===== src/rtl/lif_aer_arbiter.sv =====
// LIF spike-to-AER arbiter: per-neuron one-entry slots, round-robin grant into a registered event port.
// Latency 1 cycle from slot fill to ev_valid; output holds while ev_valid && !ev_ready, full spikes are dropped.
module lif_aer_arbiter #(
    parameter int N_SRC = 4,
    parameter int TS_W  = 8
) (
    input  logic             clk,
    input  logic             rst_n,
    input  logic             en,
    input  logic [N_SRC-1:0] spike_in,
    input  logic             ev_ready,
    input  logic             clr_drop,
    output logic             ev_valid,
    output logic [1:0]       ev_addr,
    output logic [TS_W-1:0]  ev_ts,
    output logic [N_SRC-1:0] pending,
    output logic [7:0]       drop_cnt
);

    logic [TS_W-1:0]  ts_q, ts_d;
    logic [N_SRC-1:0] pend_q, pend_d;
    logic [TS_W-1:0]  slot_q [N_SRC];
    logic [TS_W-1:0]  slot_d [N_SRC];
    logic             vld_q, vld_d;
    logic [1:0]       addr_q, addr_d;
    logic [TS_W-1:0]  ots_q, ots_d;
    logic [1:0]       last_q, last_d;
    logic [7:0]       drop_q, drop_d;

    logic             load;
    logic             gnt_vld;
    logic [1:0]       gnt;
    logic [1:0]       cand;
    logic [N_SRC-1:0] consume;
    logic [2:0]       n_drop;
    logic [8:0]       drop_sum;

    assign load = !vld_q || ev_ready;

    // Walk offsets from farthest to nearest so the source right after last_q wins.
    always_comb begin
        gnt_vld = 1'b0;
        gnt     = last_q;
        cand    = last_q;
        for (int k = N_SRC; k >= 1; k--) begin
            cand = last_q + 2'(k);
            if (pend_q[cand]) begin
                gnt_vld = 1'b1;
                gnt     = cand;
            end
        end
    end

    always_comb begin
        consume = '0;
        if (load && gnt_vld) begin
            consume[gnt] = 1'b1;
        end
    end

    always_comb begin
        ts_d   = en ? ts_q + 1'b1 : ts_q;
        pend_d = pend_q;
        n_drop = 3'd0;
        for (int i = 0; i < N_SRC; i++) begin
            slot_d[i] = slot_q[i];
            if (consume[i]) begin
                pend_d[i] = 1'b0;
            end
            if (en && spike_in[i]) begin
                if (!pend_q[i] || consume[i]) begin
                    pend_d[i] = 1'b1;
                    slot_d[i] = ts_q;
                end else begin
                    n_drop = n_drop + 3'd1;
                end
            end
        end
    end

    always_comb begin
        vld_d  = vld_q;
        addr_d = addr_q;
        ots_d  = ots_q;
        last_d = last_q;
        if (load) begin
            vld_d = gnt_vld;
            if (gnt_vld) begin
                addr_d = gnt;
                ots_d  = slot_q[gnt];
                last_d = gnt;
            end
        end
    end

    // Clear wins over any drops counted in the same cycle.
    always_comb begin
        drop_sum = {1'b0, drop_q} + {6'd0, n_drop};
        if (clr_drop) begin
            drop_d = 8'd0;
        end else if (drop_sum > 9'd255) begin
            drop_d = 8'd255;
        end else begin
            drop_d = drop_sum[7:0];
        end
    end

    always_ff @(posedge clk or negedge rst_n) begin
        if (!rst_n) begin
            ts_q   <= '0;
            pend_q <= '0;
            vld_q  <= 1'b0;
            addr_q <= 2'd0;
            ots_q  <= '0;
            last_q <= 2'd3;
            drop_q <= 8'd0;
            for (int i = 0; i < N_SRC; i++) begin
                slot_q[i] <= '0;
            end
        end else begin
            ts_q   <= ts_d;
            pend_q <= pend_d;
            vld_q  <= vld_d;
            addr_q <= addr_d;
            ots_q  <= ots_d;
            last_q <= last_d;
            drop_q <= drop_d;
            for (int i = 0; i < N_SRC; i++) begin
                slot_q[i] <= slot_d[i];
            end
        end
    end

    assign ev_valid = vld_q;
    assign ev_addr  = addr_q;
    assign ev_ts    = ots_q;
    assign pending  = pend_q;
    assign drop_cnt = drop_q;

endmodule


===== config.mk =====
export PLATFORM = ihp-sg13g2
export DESIGN_NAME = lif_aer_arbiter
export DESIGN_NICKNAME = d
export VERILOG_FILES = /design/src/rtl/lif_aer_arbiter.sv
export SDC_FILE = /design/constraint.sdc
export NUM_CORES = 1
export LEC_CHECK = 0
export BUFFER_PORTS_ARGS = -buffer_cell sg13g2_buf_2
export CAP_MARGIN = 20
export CORE_MARGIN = 30
export CORE_UTILIZATION = 45
export DETAILED_ROUTE_END_ITERATION = 12
export GPL_TIMING_DRIVEN = 0
export PLACE_DENSITY_LB_ADDON = 0.25
export SYNTH_ARGS = -nofsm -noshare
export SYNTH_HDL_FRONTEND = slang
export SYNTH_SLANG_ARGS = --single-unit

===== constraint.sdc =====
create_clock -name clk -period 4.95 [get_ports clk]
set_input_delay 0 -clock clk [delete_from_list [all_inputs] [get_ports clk]]
set_output_delay 0 -clock clk [all_outputs]
set_load 0.005 [all_outputs]

-- Word-level counts from Yosys, hierarchy flattened
Index checks and enable logic that the tools add are counted.
- word-level logic and storage cells: 92
- register bits after elaboration: 65
- output and inout port bits: 23
- $lt $le $gt $ge: 8
- muxes and demuxes: 43
- reductions and logical operators: 21
- bitwise logic cells: 1
- add/subtract/negate cells: 8
- operators by type and width (cell ; number):
    8-bit 2-to-1 mux ; 4
    1-bit 2-to-1 mux ; 23
    3-bit 2-to-1 mux ; 6
    8-bit binary-select mux with 2-bit select ; 1
    2-bit by 3-bit less-than comparator with 1-bit output (second input constant) ; 5
    2-bit AND reduction ; 5
    3-bit by 1-bit adder with 3-bit output (second input constant) ; 3
    8-bit by 3-bit adder with 9-bit output ; 1
    9-bit by 8-bit greater-than comparator with 1-bit output (second input constant) ; 1
    8-bit by 1-bit adder with 8-bit output (second input constant) ; 1
    1-bit binary-select mux with 2-bit select ; 4
    1-bit logical AND ; 6
    2-bit 2-to-1 mux ; 3
    1-bit logical NOT ; 5
    1-bit logical OR ; 5
    2-bit adder (second input constant) ; 2
    4-bit 2-to-1 mux ; 1
    3-bit greater-or-equal comparator (second input constant) ; 1
    2-bit NOT with 3-bit output ; 1
    2-bit by 1-bit adder with 2-bit output (second input constant) ; 1
    1-bit demux with 2-bit select ; 1
    2-bit by 1-bit greater-or-equal comparator with 1-bit output (second input constant) ; 1

-- Longest topological paths before layout
Gate-level depths: netlist of the first run.
- depth in word-level cells: 27
- gate-level depth with buffers: 12
- mapped depth without buffers: 8

-- Worst setup path after synthesis of the first run
No wires, ideal clock.
- path kind: flip-flop to flip-flop
- from: reg pend_q[3] (netlist: pending[3])
- to: reg drop_q[6] (netlist: drop_cnt[6])
- buffers on the path: 2
- data arrival time: 1.506 ns
- cell stages (with the launch flop): 11
- path slack: 3.306 ns
- path through: dfrbpq_1 -> buf_8 -> or2_1 -> a221oi_1 -> nor3_2 -> a221oi_1 -> buf_4 -> a221oi_1 -> and3_1 -> nand3_1 -> a221oi_1
- word-level cells in the longest chain between the ends: 26
- elaborated cells on any way between the ends: 42
- RTL lines (what ; line ; text):
    start: declaration ; 21 ; logic [N_SRC-1:0] pend_q, pend_d;
    start signal: assignment ; 122 ; pend_q <= pend_d;
    1-bit binary-select mux with 2-bit select ; 47 ; if (pend_q[cand]) begin
    1-bit 2-to-1 mux (implied by the code) ; 47 ;
    2-bit 2-to-1 mux (3 in series) ; 47 ;
    2-bit by 3-bit less-than comparator with 1-bit output (implied by the code) / 2-bit by 1-bit greater-or-equal comparator with 1-bit output (equally long branches) ; 57 ; consume[gnt] = 1'b1;
    1-bit logical AND (implied by the code) ; 57 ;
    1-bit 2-to-1 mux (implied by the code) ; 57 ;
    1-bit demux with 2-bit select ; 57 ;
    4-bit 2-to-1 mux ; 56 ; if (load && gnt_vld) begin
    (+9 left out) ; n/a ;
    3-bit by 1-bit adder with 3-bit output ; 75 ; n_drop = n_drop + 3'd1;
    3-bit 2-to-1 mux ; 71 ; if (!pend_q[i] || consume[i]) begin
    3-bit 2-to-1 mux (*) ; 70 ; if (en && spike_in[i]) begin
    8-bit by 3-bit adder with 9-bit output (*) ; 98 ; drop_sum = {1'b0, drop_q} + {6'd0, n_drop};
    9-bit by 8-bit greater-than comparator with 1-bit output ; 101 ; end else if (drop_sum > 9'd255) begin
    8-bit 2-to-1 mux (*) ; 101 ;
    8-bit 2-to-1 mux (*) ; 99 ; if (clr_drop) begin
    named net drop_d[6] ; 28 ; logic [7:0] drop_q, drop_d;
    end signal: assignment ; 127 ; drop_q <= drop_d;
    end: declaration ; 28 ;
Mark *: on every way through the listed nets, which the timed path passes. The rest lies on a longest branch. The select of a mux whose other input is x is not followed.
A chain may end at the register's enable or synchronous reset.

-- Worst setup path after layout of the first run
- from: reg pend_q[0] (netlist: pending[0])
- to: reg drop_q[6] (netlist: drop_cnt[6])
Same word-level chain as after synthesis.

==> results of run 1 <==
[sequential cells by signal, indices dropped and copies added, names as in the netlist]
name	count
slot_q	32
drop_cnt	8
ev_ts	8
ts_q	8
pending	4
ev_addr	2
last_q	2
ev_valid	1
[logic make-up (layout without fill, tap and decap cells)]
| kind of cell | after synthesis | count (layout) | share of synthesized area [%] |
|---|---|---|---|
| AND/OR/NAND/NOR | 116 | 116 | 16.7 |
| flip-flops | 65 | 65 | 50.8 |
| multiplexers | 41 | 41 | 12.2 |
| buffers and inverters | 36 | 131 | 4.77 |
| AO/OA/AOI/OAI | 72 | 72 | 12.3 |
| XOR/XNOR | 14 | 14 | 3.24 |
[what timing repair did]
item / in CTS / in global routing
endpoints found under the hold margin: 10 / 0
hold buffers: 8 / 0
gates resized for setup: 0 / 0
setup buffers: 0 / 0
[layout make-up]
class | count | area, um2
Clock buffer | 17 | 392
Timing Repair Buffer | 63 | 586
Sequential cell | 65 | 3180
Fill cell | 760 | 6450
Multi-Input combinational cell | 243 | 2790
Clock inverter | 15 | 81.6
Inverter | 15 | 81.6
Buffer | 21 | 218
[Yosys cell counts (4+ instances only)]
cell type	count
dfrbpq_1	65
mux2_1	40
nand2_1	26
a21oi_1	23
o21ai_1	19
inv_1	15
nand3_1	14
nor2_1	14
a221oi_1	13
and2_1	12
buf_1	12
nor2b_1	10
a21o_1	9
xnor2_1	9
and3_1	8
nand4_1	8
a22oi_1	7
nand2b_1	7
or2_1	6
buf_2	5
xor2_1	5
nor3_1	4
[metrics by stage]
stage	std cells	area, um2	setup WS [ps]	power (mW)
floorplan	344	6270	3310	1.53
global placement	375	6550	2840	1.71
detailed placement	399	6730	2580	1.74
CTS	439	7330	2550	2.16
global route	439	7330	2370	2.26
finish	439	7330	2550	2.15
[worst max path at each step]
| stage | startpoint | endpoint | slack (ps) | cells after the start |
|---|---|---|---|---|
| 2_1_floorplan | pending[3]$_DFF_PN0_ | drop_cnt[6]$_DFF_PN0_ | 3310 | 10 |
| 3_3_place_gp | pending[1]$_DFF_PN0_ | slot_q[3]$_DFFE_PN0P_ | 2840 | 12 |
| 3_5_place_dp | pending[1]$_DFF_PN0_ | slot_q[3]$_DFFE_PN0P_ | 2580 | 14 |
| 4_1_cts | pending[0]$_DFF_PN0_ | drop_cnt[6]$_DFF_PN0_ | 2550 | 12 |
| 5_1_grt | pending[0]$_DFF_PN0_ | drop_cnt[6]$_DFF_PN0_ | 2370 | 12 |
| 6_report | pending[0]$_DFF_PN0_ | drop_cnt[6]$_DFF_PN0_ | 2550 | 12 |
[report_power, final]
group	switching [mW]	internal, mW
Sequential	0.0873	0.971
Combinational	0.340	0.341
Clock	0.159	0.252
[per-layer routing]
metal   track usage, %  share of wire [%]  vias up
Metal1               -                  -     1455
Metal2            13.3                 53     1299
Metal3            8.64                 44       58
Metal4               0                2.4        2
Metal5               0              0.025        -
==> summary.md, run 1 <==
| Metric | Value |
|---|---|
| Initial DRC Count | `185` |
| Hold slack | `96.8 ps` |
| Vias/cell | `6.41` |
| Core area | `13800 um2` |
| Wire length on Metal4 | `293 um` |
| Vias in the first global route | `2955` |
| Element type at the critical path start | `flop` |
| Crit-path cells | `buf_8, buf_1, or2_1, a221oi_1, nor3_2, a221oi_1, buf_4, buf_1, a221oi_1, and3_1, nand3_1, a221oi_1` |
| Area grow syn2layout | `16.9%` |
| RSZ-0062 raised after global routing | `false` |
| DIE WIDTH | `178 um` |
| Max clock buf depth | `2` |
| Number of nets in the layout | `435` |
| IO buf count | `31` |
| Hold crit path type | `input port to async pin` |
| Fin. Hold Viols | `0` |
| Seq/Total Area, Yosys | `50.8%` |
| Worst slew pin tran | `410 ps` |
| GR Util All Layers | `5.36%` |
| Top Ports | `32` |
| Grt ovf | `0` |
| Mapped Cells | `344` |
| Synth warnings | `1` |
| Leak | `449 nW` |
| Clock skew | `3.14 ps` |
| Hpwl dp | `9080 um` |
| Skew-Pair Late Insertion Delay | `330 ps` |
| R2R Path End | `drop_cnt[6]$_DFF_PN0_` |
| Initial antenna violation count | `0` |
| Relative slew slack | `83.6%` |
| Die area | `31700 um2` |
| Area contributors post-synth | `dfrbpq_1, mux2_1, a21oi_1` |
| TNS Setup | `0 ps` |
| Status | `finished, violations left` |
| Most frequent cells in the layout | `dfrbpq_1, mux2_1, buf_2, buf_1, inv_1` |
| Drt first pass iters | `4` |
| Worst r2r src | `pending[0]$_DFF_PN0_` |
| Routed Wire Length | `12200 um` |
| Max stage delay cell, worst path | `a221oi_1` |
| Routed Metal2 length | `6500 um` |
| DRC viols | `0` |
| Tmin final | `2400 ps` |
| Fraction of layout cells with a size suffix above 1 | `13.9%` |
| Largest net degree at the start of global routing | `17` |
| Failing checks | `max-fanout violations` |
| Layout Utilization | `53.2%` |
| Die H | `178 um` |
| Post-DRT Antenna Nets | `0` |
| R2r setup slk | `2550 ps` |
| Final setup vio count | `0` |
| Max-Cap Viols | `0` |
| First-pass GRT wire length | `19100 um` |
| Slowest cell delay on critical path | `390 ps` |
| CP Max Fanout | `8` |
| R2R depth | `12` |
| Net Count, Synth | `353` |
| Most area-hungry cell type in the Yosys netlist | `dfrbpq_1` |
| Routed WL per cell | `27.7 um` |
| CTS buffer count | `17` |
| Ys flop type | `dfrbpq_1` |
| CP required | `5130 ps` |
| CTS tree | `done` |
| Syn_area_per_cell | `18.2 um2` |
| CP endpoint kind | `flop` |
| FP Rows | `31` |
| Final GP Congestion | `0.473` |
| # Taps | `0` |
| Commonest non-fill, non-tap cell in the layout | `dfrbpq_1` |
| CTS H-tree depth | `4` |
| Worst-path clk slew | `30 ps` |
| Vias | `2814` |
| Worst Path Class, Setup | `flop to flop` |
| Tcrit/Tclk final | `48.5%` |
| Max Fclk | `416 MHz` |
| Post-synthesis sequential element count | `65` |
| Pins over their fanout limit | `1` |
| Clock root buffer | `buf_4` |
| Worst EP arrival | `2580 ps` |
| Starting Density | `45.5%` |
| Ant diodes | `0` |
| Top cell type's share of synthesized area | `50.8%` |
| Library cells used by synthesis | `31` |
| CP top delay family | `compound AO/OA/AOI/OAI gates` |
| Max Slew Vio Count | `0` |
| Mapped Area | `6270 um2` |
| PD cells | `294 nW/um2` |
| Critical Path Most Common Cell | `a221oi_1` |
| Metal3 routed WL | `5380 um` |
| Peak VDD IR | `2650 uV` |
| CTS sink count | `65` |
| Worst path bufs/invs | `4` |
Power figures use the tool's default switching activity.
==> inputs of run 2 (changes only) <==
- ABC_AREA: not set -> 1
- clock period: 4.95 -> 2 ns (I/O delays scaled with it)
==> run 2 against run 1 <==
Net effect: the flow finishes with violations (negative hold slack, max-fanout violations, negative setup slack); sequential power rose to 2.6 times the previous value; clock power grew 150%; core utilization increased by 4.7 points; power increased to 2.8 times the previous value; register-to-register slack lost 2900 ps; via count fell by 0.39%; global-route usage rose by 0.19 points; maximum frequency grew 0.49%; die area fell by 6.5%.
==> summary.md, run 2 <==
| Metric | Value |
|---|---|
| Routed Metal2 length | `6650 um (+2.3%)` |
| Max Fclk | `418 MHz (+0.49%)` |
| Relative slew slack | `89.5% (+5.9 points)` |
| DRC viols | `0 (unchanged)` |
| CTS sink count | `65 (unchanged)` |
| Initial antenna violation count | `0 (unchanged)` |
| Clock root buffer | `buf_4` |
| Failing checks | `negative hold slack, max-fanout violations, negative setup slack` |
| Mux share of post-synthesis cell area | `0% (-12 points)` |
| Hold slack | `-130 ps (-226 ps)` |
| Largest family of logic cells by synthesized area | `simple AND/OR/NAND/NOR gates` |
| Max Slew Vio Count | `0 (unchanged)` |
| Initial DRC Count | `116 (-37%)` |
| R2R Path End | `drop_cnt[7]$_DFF_PN0_` |
| Worst path bufs/invs | `6 (+2)` |
| DP Worst Slack | `-700 ps (-3280 ps)` |
| Mapped Area | `5660 um2 (-9.8%)` |
| Peak VDD IR | `21800 uV (+720%)` |
| Skew-Pair Late Insertion Delay | `330 ps (about the same)` |
| Wire length on Metal4 | `321 um (+9.6%)` |
| CP required | `2210 ps (-2920 ps)` |
| Worst r2r src | `last_q[0]$_DFFE_PN1P_` |
| CP Max Fanout | `7 (-1)` |
| Worst slew pin tran | `263 ps (-148 ps)` |
| Tcrit/Tclk final | `120% (+71 points)` |
| Post-DRT Antenna Nets | `0 (unchanged)` |
| Core area | `12300 um2 (-11%)` |
| Routed Wire Length | `12100 um (-0.70%)` |
| Hold_sp | `clr_drop` |
| Number of nets in the layout | `464 (+6.7%)` |
| Fraction of layout cells with a size suffix above 1 | `21.8% (+7.9 points)` |
| Slowest cell delay on critical path | `190 ps (-200 ps)` |
| CP top delay family | `simple AND/OR/NAND/NOR gates` |
| Commonest non-fill, non-tap cell in the layout | `dfrbpq_1` |
| Crit-path cells | `buf_8, buf_16, xnor2_1, buf_1, nand2_1, nand2_1, nor2b_2, nor2b_2, nand4_1, nand3_1, nand2_1, nand3_1, nand2_2, buf_1, buf_1, nand4_1, and2_2, nor2b_2, nor2b_2, buf_1, nor4_2, nand2_2, a21oi_1` |
| Worst Hold End | `drop_cnt[3]$_DFF_PN0_` |
| Simple-gate share of the synthesized area | `20.3% (+3.6 points)` |
| CP endpoint kind | `flop` |
| CTS buffer count | `17 (unchanged)` |
| Vias/cell | `5.99 (-6.6%)` |
| Final setup vio count | `8 (+8)` |
| Top Ports | `32 (unchanged)` |
| Final GP Congestion | `0.495 (+4.6%)` |
| Largest net degree at the start of global routing | `17 (unchanged)` |
| Most area-hungry cell type in the Yosys netlist | `dfrbpq_1` |
| CTS H-tree depth | `4 (unchanged)` |
| Seq/Total Area, Yosys | `56.3% (+5.5 points)` |
| Routed WL per cell | `25.8 um (-6.9%)` |
| CTS tree | `done` |
| Synth cell count leaders | `nand2_1, dfrbpq_1, inv_1, o21ai_1, a21oi_1` |
| Fin. Hold Viols | `7 (+7)` |
| PD cells | `834 nW/um2 (+180%)` |
| Most common cell in the netlist | `nand2_1` |
| CTS Hold Bufs | `12 (+4)` |
| Hpwl dp | `8080 um (-11%)` |
| Area grow syn2layout | `25.5%` |
| R2r setup slk | `-390 ps (-2940 ps)` |
| Status | `finished, violations left` |
| Top sig layer | `Metal4` |
| XOR/XNOR share of the synthesized area | `4.10% (+0.86 points)` |
| Worst hold stages | `2` |
| Pins over their fanout limit | `1 (unchanged)` |
| Ys flop type | `dfrbpq_1` |
| FP Rows | `29 (-6.5%)` |
| Area contributors post-synth | `dfrbpq_1, nand2_1, o21ai_1` |
| Largest register by flop count | `slot_q` |
| Worst setup margin | `-390 ps (-2940 ps)` |
| Library cells used by synthesis | `26 (-16%)` |
| Tmin final | `2390 ps (-11.7 ps)` |
| # Taps | `0 (unchanged)` |
| Worst-path clk slew | `30 ps (about the same)` |
| Syn_area_per_cell | `16.2 um2 (-11%)` |
| Vias | `2803 (-0.39%)` |
| Clock skew | `3.79 ps (+0.652 ps)` |
| Leak | `361 nW (-20%)` |
| Synth warnings | `1 (unchanged)` |
| IO buf count | `31 (unchanged)` |
| DIE WIDTH | `172 um (-3.3%)` |
| Vias in the first global route | `2816 (-4.7%)` |
| Hold crit path type | `input port to flop` |
| Metal3 routed WL | `5120 um (-4.8%)` |
| Grt ovf | `0 (unchanged)` |
| Max-Cap Viols | `0 (unchanged)` |
| Drt first pass iters | `4 (unchanged)` |
| Element type at the critical path start | `flop` |
| R2R depth | `23 (+11)` |
| Post-synthesis sequential element count | `65 (unchanged)` |
| Die H | `172 um (-3.3%)` |
| Mapped Cells | `349 (+1.5%)` |
| GR Util All Layers | `5.55% (+0.19 points)` |
| RSZ-0062 raised after global routing | `true` |
| TNS Setup | `-2960 ps (-2960 ps)` |
| Max stage delay cell, worst path | `dfrbpq_2` |
| First-pass GRT wire length | `18200 um (-4.3%)` |
| Max reg flops | `32 (unchanged)` |
| Net Count, Synth | `358 (+1.4%)` |
| Compound-cell area share of the yosys netlist | `13.8% (+1.5 points)` |
| Max clock buf depth | `2 (unchanged)` |
| Worst EP arrival | `2600 ps (+20 ps)` |
| Die area | `29600 um2 (-6.5%)` |
| Post-layout power | `5.92 mW (+180%)` |
| Ant diodes | `0 (unchanged)` |
| Most frequent cells in the layout | `dfrbpq_1, nand2_1, inv_1` |
| Top cell type's share of synthesized area | `56.3% (+5.5 points)` |
| Starting Density | `46.2% (+0.64 points)` |
| Worst Path Class, Setup | `flop to flop` |
-- run 2: cell count changes after synthesis, sizes merged, moves of 6 or more --
cell,delta
nand2,+52
nor2,+8
inv,+29
and3,-8
and2,-10
buf,-14
a221oi,-7
o21ai,+16
mux2,-40
or2,-6
-- run 2: cells by family (layout without fill, tap and decap cells) --
| family | after synthesis | count (layout) |
|---|---|---|
| compound gates | 78 | 78 |
| xor+xnor | 16 | 16 |
| buf+inv | 51 | 170 |
| flops | 65 | 65 |
| simple gates | 139 | 139 |
-- run 2: worst max-delay path by stage --
stage | start | end | slack [ps] | depth (start not counted)
finish | last_q[0]$_DFFE_PN1P_ | drop_cnt[7]$_DFF_PN0_ | -390 | 23
global route | last_q[0]$_DFFE_PN1P_ | drop_cnt[7]$_DFF_PN0_ | -600 | 22
CTS | last_q[0]$_DFFE_PN1P_ | drop_cnt[0]$_DFF_PN0_ | -260 | 23
detailed placement | last_q[0]$_DFFE_PN1P_ | drop_cnt[0]$_DFF_PN0_ | -700 | 22
global placement | last_q[0]$_DFFE_PN1P_ | drop_cnt[1]$_DFF_PN0_ | -410 | 21
floorplan | last_q[0]$_DFFE_PN1P_ | drop_cnt[0]$_DFF_PN0_ | -70 | 20
-- run 2: through the flow --
| step | area (um2) | std cells | utilization, % |
|---|---|---|---|
| after floorplan | 5670 | 349 | - |
| after global placement | 5950 | 380 | 48.5 |
| after detailed placement | 6070 | 397 | 49.5 |
| after CTS | 6960 | 460 | 56.8 |
| after global routing | 7100 | 468 | 57.9 |
| final | 7100 | 468 | 57.9 |
-- run 2: report_power, final --
group          switching, mW  internal [mW]
clock network          0.390          0.624
logic                   1.31          0.862
registers              0.207           2.53
total                   1.91           4.02
-- run 2: metal layers --
| metal | GRT usage (%) | up-vias |
|---|---|---|
| Metal4 | 0 | 0 |
| Metal3 | 8.74 | 63 |
| Metal2 | 14.0 | 1316 |
| Metal1 | - | 1424 |
| Metal5 | 0 | - |
-- run 2: final cells by class --
cell class / count / area [um2]
Fill cell: 688 / 5160
Sequential cell: 65 / 3190
Multi-Input combinational cell: 233 / 2280
Timing Repair Buffer: 87 / 849
Clock buffer: 17 / 392
Inverter: 44 / 243
Clock inverter: 15 / 81.6
Buffer: 7 / 67.1
-- run 2: repair_timing --
item	in CTS	in global routing
endpoints found under the hold margin	16	7
setup buffers	19	8
endpoints found under the setup margin	35	33
resized for setup	12	19
pin swaps	17	19
==> inputs of run 3 (changes only) <==
==> constraint.sdc (replaced) <==
create_clock -name clk -period 2 [get_ports clk]
set_input_delay 0 -clock clk [delete_from_list [all_inputs] [get_ports clk]]
set_output_delay 0 -clock clk [all_outputs]
set_load 0.05 [all_outputs]
==> run 3 against run 2 <==
Net effect: the run still ends with negative hold slack, max-fanout violations, negative setup slack unresolved; maximum frequency is 3.5% lower; register-to-register slack worse by 90 ps; largest cell class unchanged; largest power group unchanged; sequential power hardly changed; core utilization is 2.4 points higher; non-clock buffer count is 24 higher; via count is 5.8% higher.
==> summary.md, run 3 (synthesis results as in run 2) <==
| Metric | Value |
|---|---|
| Status | `finished, violations left` |
| Failing checks | `negative hold slack, max-fanout violations, negative setup slack` |
| Critical Path Most Common Cell | `buf_1` |
| Post-DRT Antenna Nets | `0 (unchanged)` |
| DIE WIDTH | `172 um (unchanged)` |
| Hpwl dp | `8170 um (+1.0%)` |
| Skew-Pair Late Insertion Delay | `330 ps (about the same)` |
| GR Util All Layers | `5.94% (+0.40 points)` |
| Relative slew slack | `90.2% (+0.63 points)` |
| CTS H-tree depth | `4 (unchanged)` |
| Area grow syn2layout | `30.8%` |
| DRC viols | `0 (unchanged)` |
| Ant diodes | `0 (unchanged)` |
| Max clock buf depth | `2 (unchanged)` |
| Worst hold stages | `2 (unchanged)` |
| Initial DRC Count | `147 (+27%)` |
| Grt ovf | `0 (unchanged)` |
| Leak | `349 nW (-3.1%)` |
| Final setup vio count | `8 (unchanged)` |
| Hold slack | `-123 ps (+6.15 ps)` |
| Initial antenna violation count | `0 (unchanged)` |
| Sequential power share | `43.1% (-3.1 points)` |
| Most frequent cells in the layout | `buf_1, dfrbpq_1, inv_1` |
| R2R depth | `24 (+4.3%)` |
| RSZ-0062 raised after global routing | `true` |
| Worst slew pin tran | `247 ps (-15.7 ps)` |
| Largest net degree at the start of global routing | `17 (unchanged)` |
| Final GP Congestion | `0.490 (-0.87%)` |
| Slowest cell delay on critical path | `190 ps (about the same)` |
| Hold_sp | `clr_drop` |
| Worst Path Class, Setup | `flop to flop` |
| Element type at the critical path start | `flop` |
| FP Rows | `29 (unchanged)` |
| CTS Hold Bufs | `12 (unchanged)` |
| Final Cell Area | `7400 um2 (+4.2%)` |
| Hold crit path type | `input port to flop` |
| Vias/cell | `6.03 (+0.65%)` |
| Die area | `29600 um2 (unchanged)` |
| Number of nets in the layout | `488 (+5.2%)` |
| Worst Hold End | `drop_cnt[0]$_DFF_PN0_` |
| FILL cells | `661 (-3.9%)` |
| Tmin final | `2480 ps (+87.5 ps)` |
| CP required | `2210 ps (about the same)` |
| Tcrit/Tclk final | `124% (+4.4 points)` |
| Routed WL per cell | `25.5 um (-1.5%)` |
| Vias | `2966 (+5.8%)` |
| Power Internal | `4.15 mW (+3.4%)` |
| Core area | `12300 um2 (unchanged)` |
| Max-Cap Viols | `0 (unchanged)` |
| Crit-path cells | `buf_8, buf_16, xnor2_1, nand2_1, nand2_2, nand2_2, nand3_1, nand2_2, nand3_1, nand3_1, nand2_1, nand3_1, nand2_2, xnor2_1, nor2_2, buf_1, buf_1, buf_1, buf_1, buf_1, buf_1, buf_1, xnor2_1, a21oi_2` |
| PD cells | `859 nW/um2 (+3.1%)` |
| DP Worst Slack | `-760 ps (-60.5 ps)` |
| Fin cells | `492 (+5.1%)` |
| Switching share of power | `34.7% (+2.5 points)` |
| R2R Path End | `drop_cnt[1]$_DFF_PN0_` |
| Clock root buffer | `buf_4` |
| Layout Utilization | `60.4% (+2.4 points)` |
| Combinational share of power | `41.0% (+4.3 points)` |
| Worst-path clk slew | `30 ps (about the same)` |
| Vias in the first global route | `3028 (+7.5%)` |
| Switch Pwr | `2.21 mW (+16%)` |
| Largest register by flop count | `slot_q` |
| First-pass GRT wire length | `19700 um (+8.2%)` |
| # Taps | `0 (unchanged)` |
| Placed Area | `6090 um2 (+0.30%)` |
| Die H | `172 um (unchanged)` |
| Routed Wire Length | `12500 um (+3.6%)` |
| Max reg flops | `32 (unchanged)` |
| CTS tree | `done` |
| Worst r2r src | `last_q[0]$_DFFE_PN1P_` |
| Peak VDD IR | `14100 uV (-35%)` |
| Clock power frac | `15.9% (-1.2 points)` |
| Pins over their fanout limit | `1 (unchanged)` |
| R2r setup slk | `-480 ps (-90 ps)` |
| Top Ports | `32 (unchanged)` |
| Max Fclk | `404 MHz (-3.5%)` |
| Worst EP arrival | `2680 ps (+80 ps)` |
| Clock skew | `5.96 ps (+2.17 ps)` |
| IO buf count | `31 (unchanged)` |
| Worst setup margin | `-478 ps (-87.5 ps)` |
| Max Slew Vio Count | `0 (unchanged)` |
| Drt first pass iters | `4 (unchanged)` |
| Fraction of layout cells with a size suffix above 1 | `23.4% (+1.6 points)` |
| Fin. Hold Viols | `7 (unchanged)` |
| CP endpoint kind | `flop` |
| CTS buffer count | `17 (unchanged)` |
| Max stage delay cell, worst path | `dfrbpq_2` |
| Dpl cells | `398 (+0.25%)` |
| Starting Density | `46.2% (unchanged)` |
| CTS sink count | `65 (unchanged)` |
| CP Max Fanout | `6 (-1)` |
## run 3: cell types whose count changed in the layout (fill, tap and decap cells not counted), moves of 2 or more
| cell | previous run | this run |
|---|---|---|
| a21oi_2 | 9 | 7 |
| nand2_1 | 59 | 55 |
| a21oi_1 | 14 | 16 |
| nand2_2 | 19 | 23 |
| buf_2 | 35 | 37 |
| nor2_1 | 18 | 20 |
| dfrbpq_1 | 64 | 60 |
| dfrbpq_2 | 1 | 5 |
| buf_1 | 44 | 60 |
| buf_8 | 17 | 21 |
| nor2_2 | 6 | 4 |
## run 3: layout make-up
type                            instances  area (um2)  area share (%)
Sequential cell                        65        3190            43.1
Clock inverter                         15        81.6            1.10
Buffer                                  7        99.8            1.35
Timing Repair Buffer                  111        1100            14.9
Clock buffer                           17         392            5.30
Inverter                               44         245            3.31
Multi-Input combinational cell        233        2280            30.9
## run 3: worst max-delay path: cells and delay by family, from the launching register on
family | cells | cell delay [ps]
xor+xnor | 3 | 410
compound gates | 1 | 80
buf+inv | 9 | 640
flops | 1 | 190
simple gates | 11 | 1040
## run 3: routing by layer
layer   track usage (%)  routed length, um  up-vias  share of wire (%)
Metal1                -                  -     1471                  -
Metal2             15.4               6570     1361                 52
Metal3             8.73               5110      128                 41
Metal4            0.477                816        6                6.5
Metal5                0                 39        -               0.31
## run 3: stage by stage
| step | power (mW) | hold WS, ps | setup TNS [ps] |
|---|---|---|---|
| 2_1_floorplan | 4.22 | 52.7 | -481 |
| 3_3_place_gp | 4.75 | 183 | -3110 |
| 3_5_place_dp | 4.85 | 186 | -10090 |
| 4_1_cts | 6.21 | -135 | -2180 |
| 5_1_grt | 6.73 | -136 | -5720 |
| 6_report | 6.36 | -123 | -3530 |
## run 3: power by group through the flow
stage	Clock (mW)	Combinational, mW	Sequential, mW
detailed placement	0	2.10	2.75
floorplan	0	1.27	2.95
finish	1.01	2.61	2.74
CTS	1.03	2.45	2.73
global route	1.07	2.88	2.78
global placement	0	2.01	2.74
## run 3: how the worst max path moves through the flow
stage                                      from                    end  slack [ps]  cells past startpoint
after floorplan           last_q[0]$_DFFE_PN1P_  drop_cnt[0]$_DFF_PN0_         -80                     21
after global placement    last_q[0]$_DFFE_PN1P_  drop_cnt[4]$_DFF_PN0_        -430                     21
after detailed placement  last_q[0]$_DFFE_PN1P_  drop_cnt[1]$_DFF_PN0_        -760                     22
after CTS                 last_q[0]$_DFFE_PN1P_  drop_cnt[1]$_DFF_PN0_        -290                     22
after global routing      last_q[0]$_DFFE_PN1P_  drop_cnt[1]$_DFF_PN0_        -710                     24
final                     last_q[0]$_DFFE_PN1P_  drop_cnt[1]$_DFF_PN0_        -480                     24
## run 3: repair_timing
item | 4_1_cts | 5_1_grt
endpoints found under the setup margin | 36 | 37
setup buffers | 47 | 10
resized for setup | 22 | 27
pin swaps | 20 | 17
hold endpoints to repair | 15 | 7
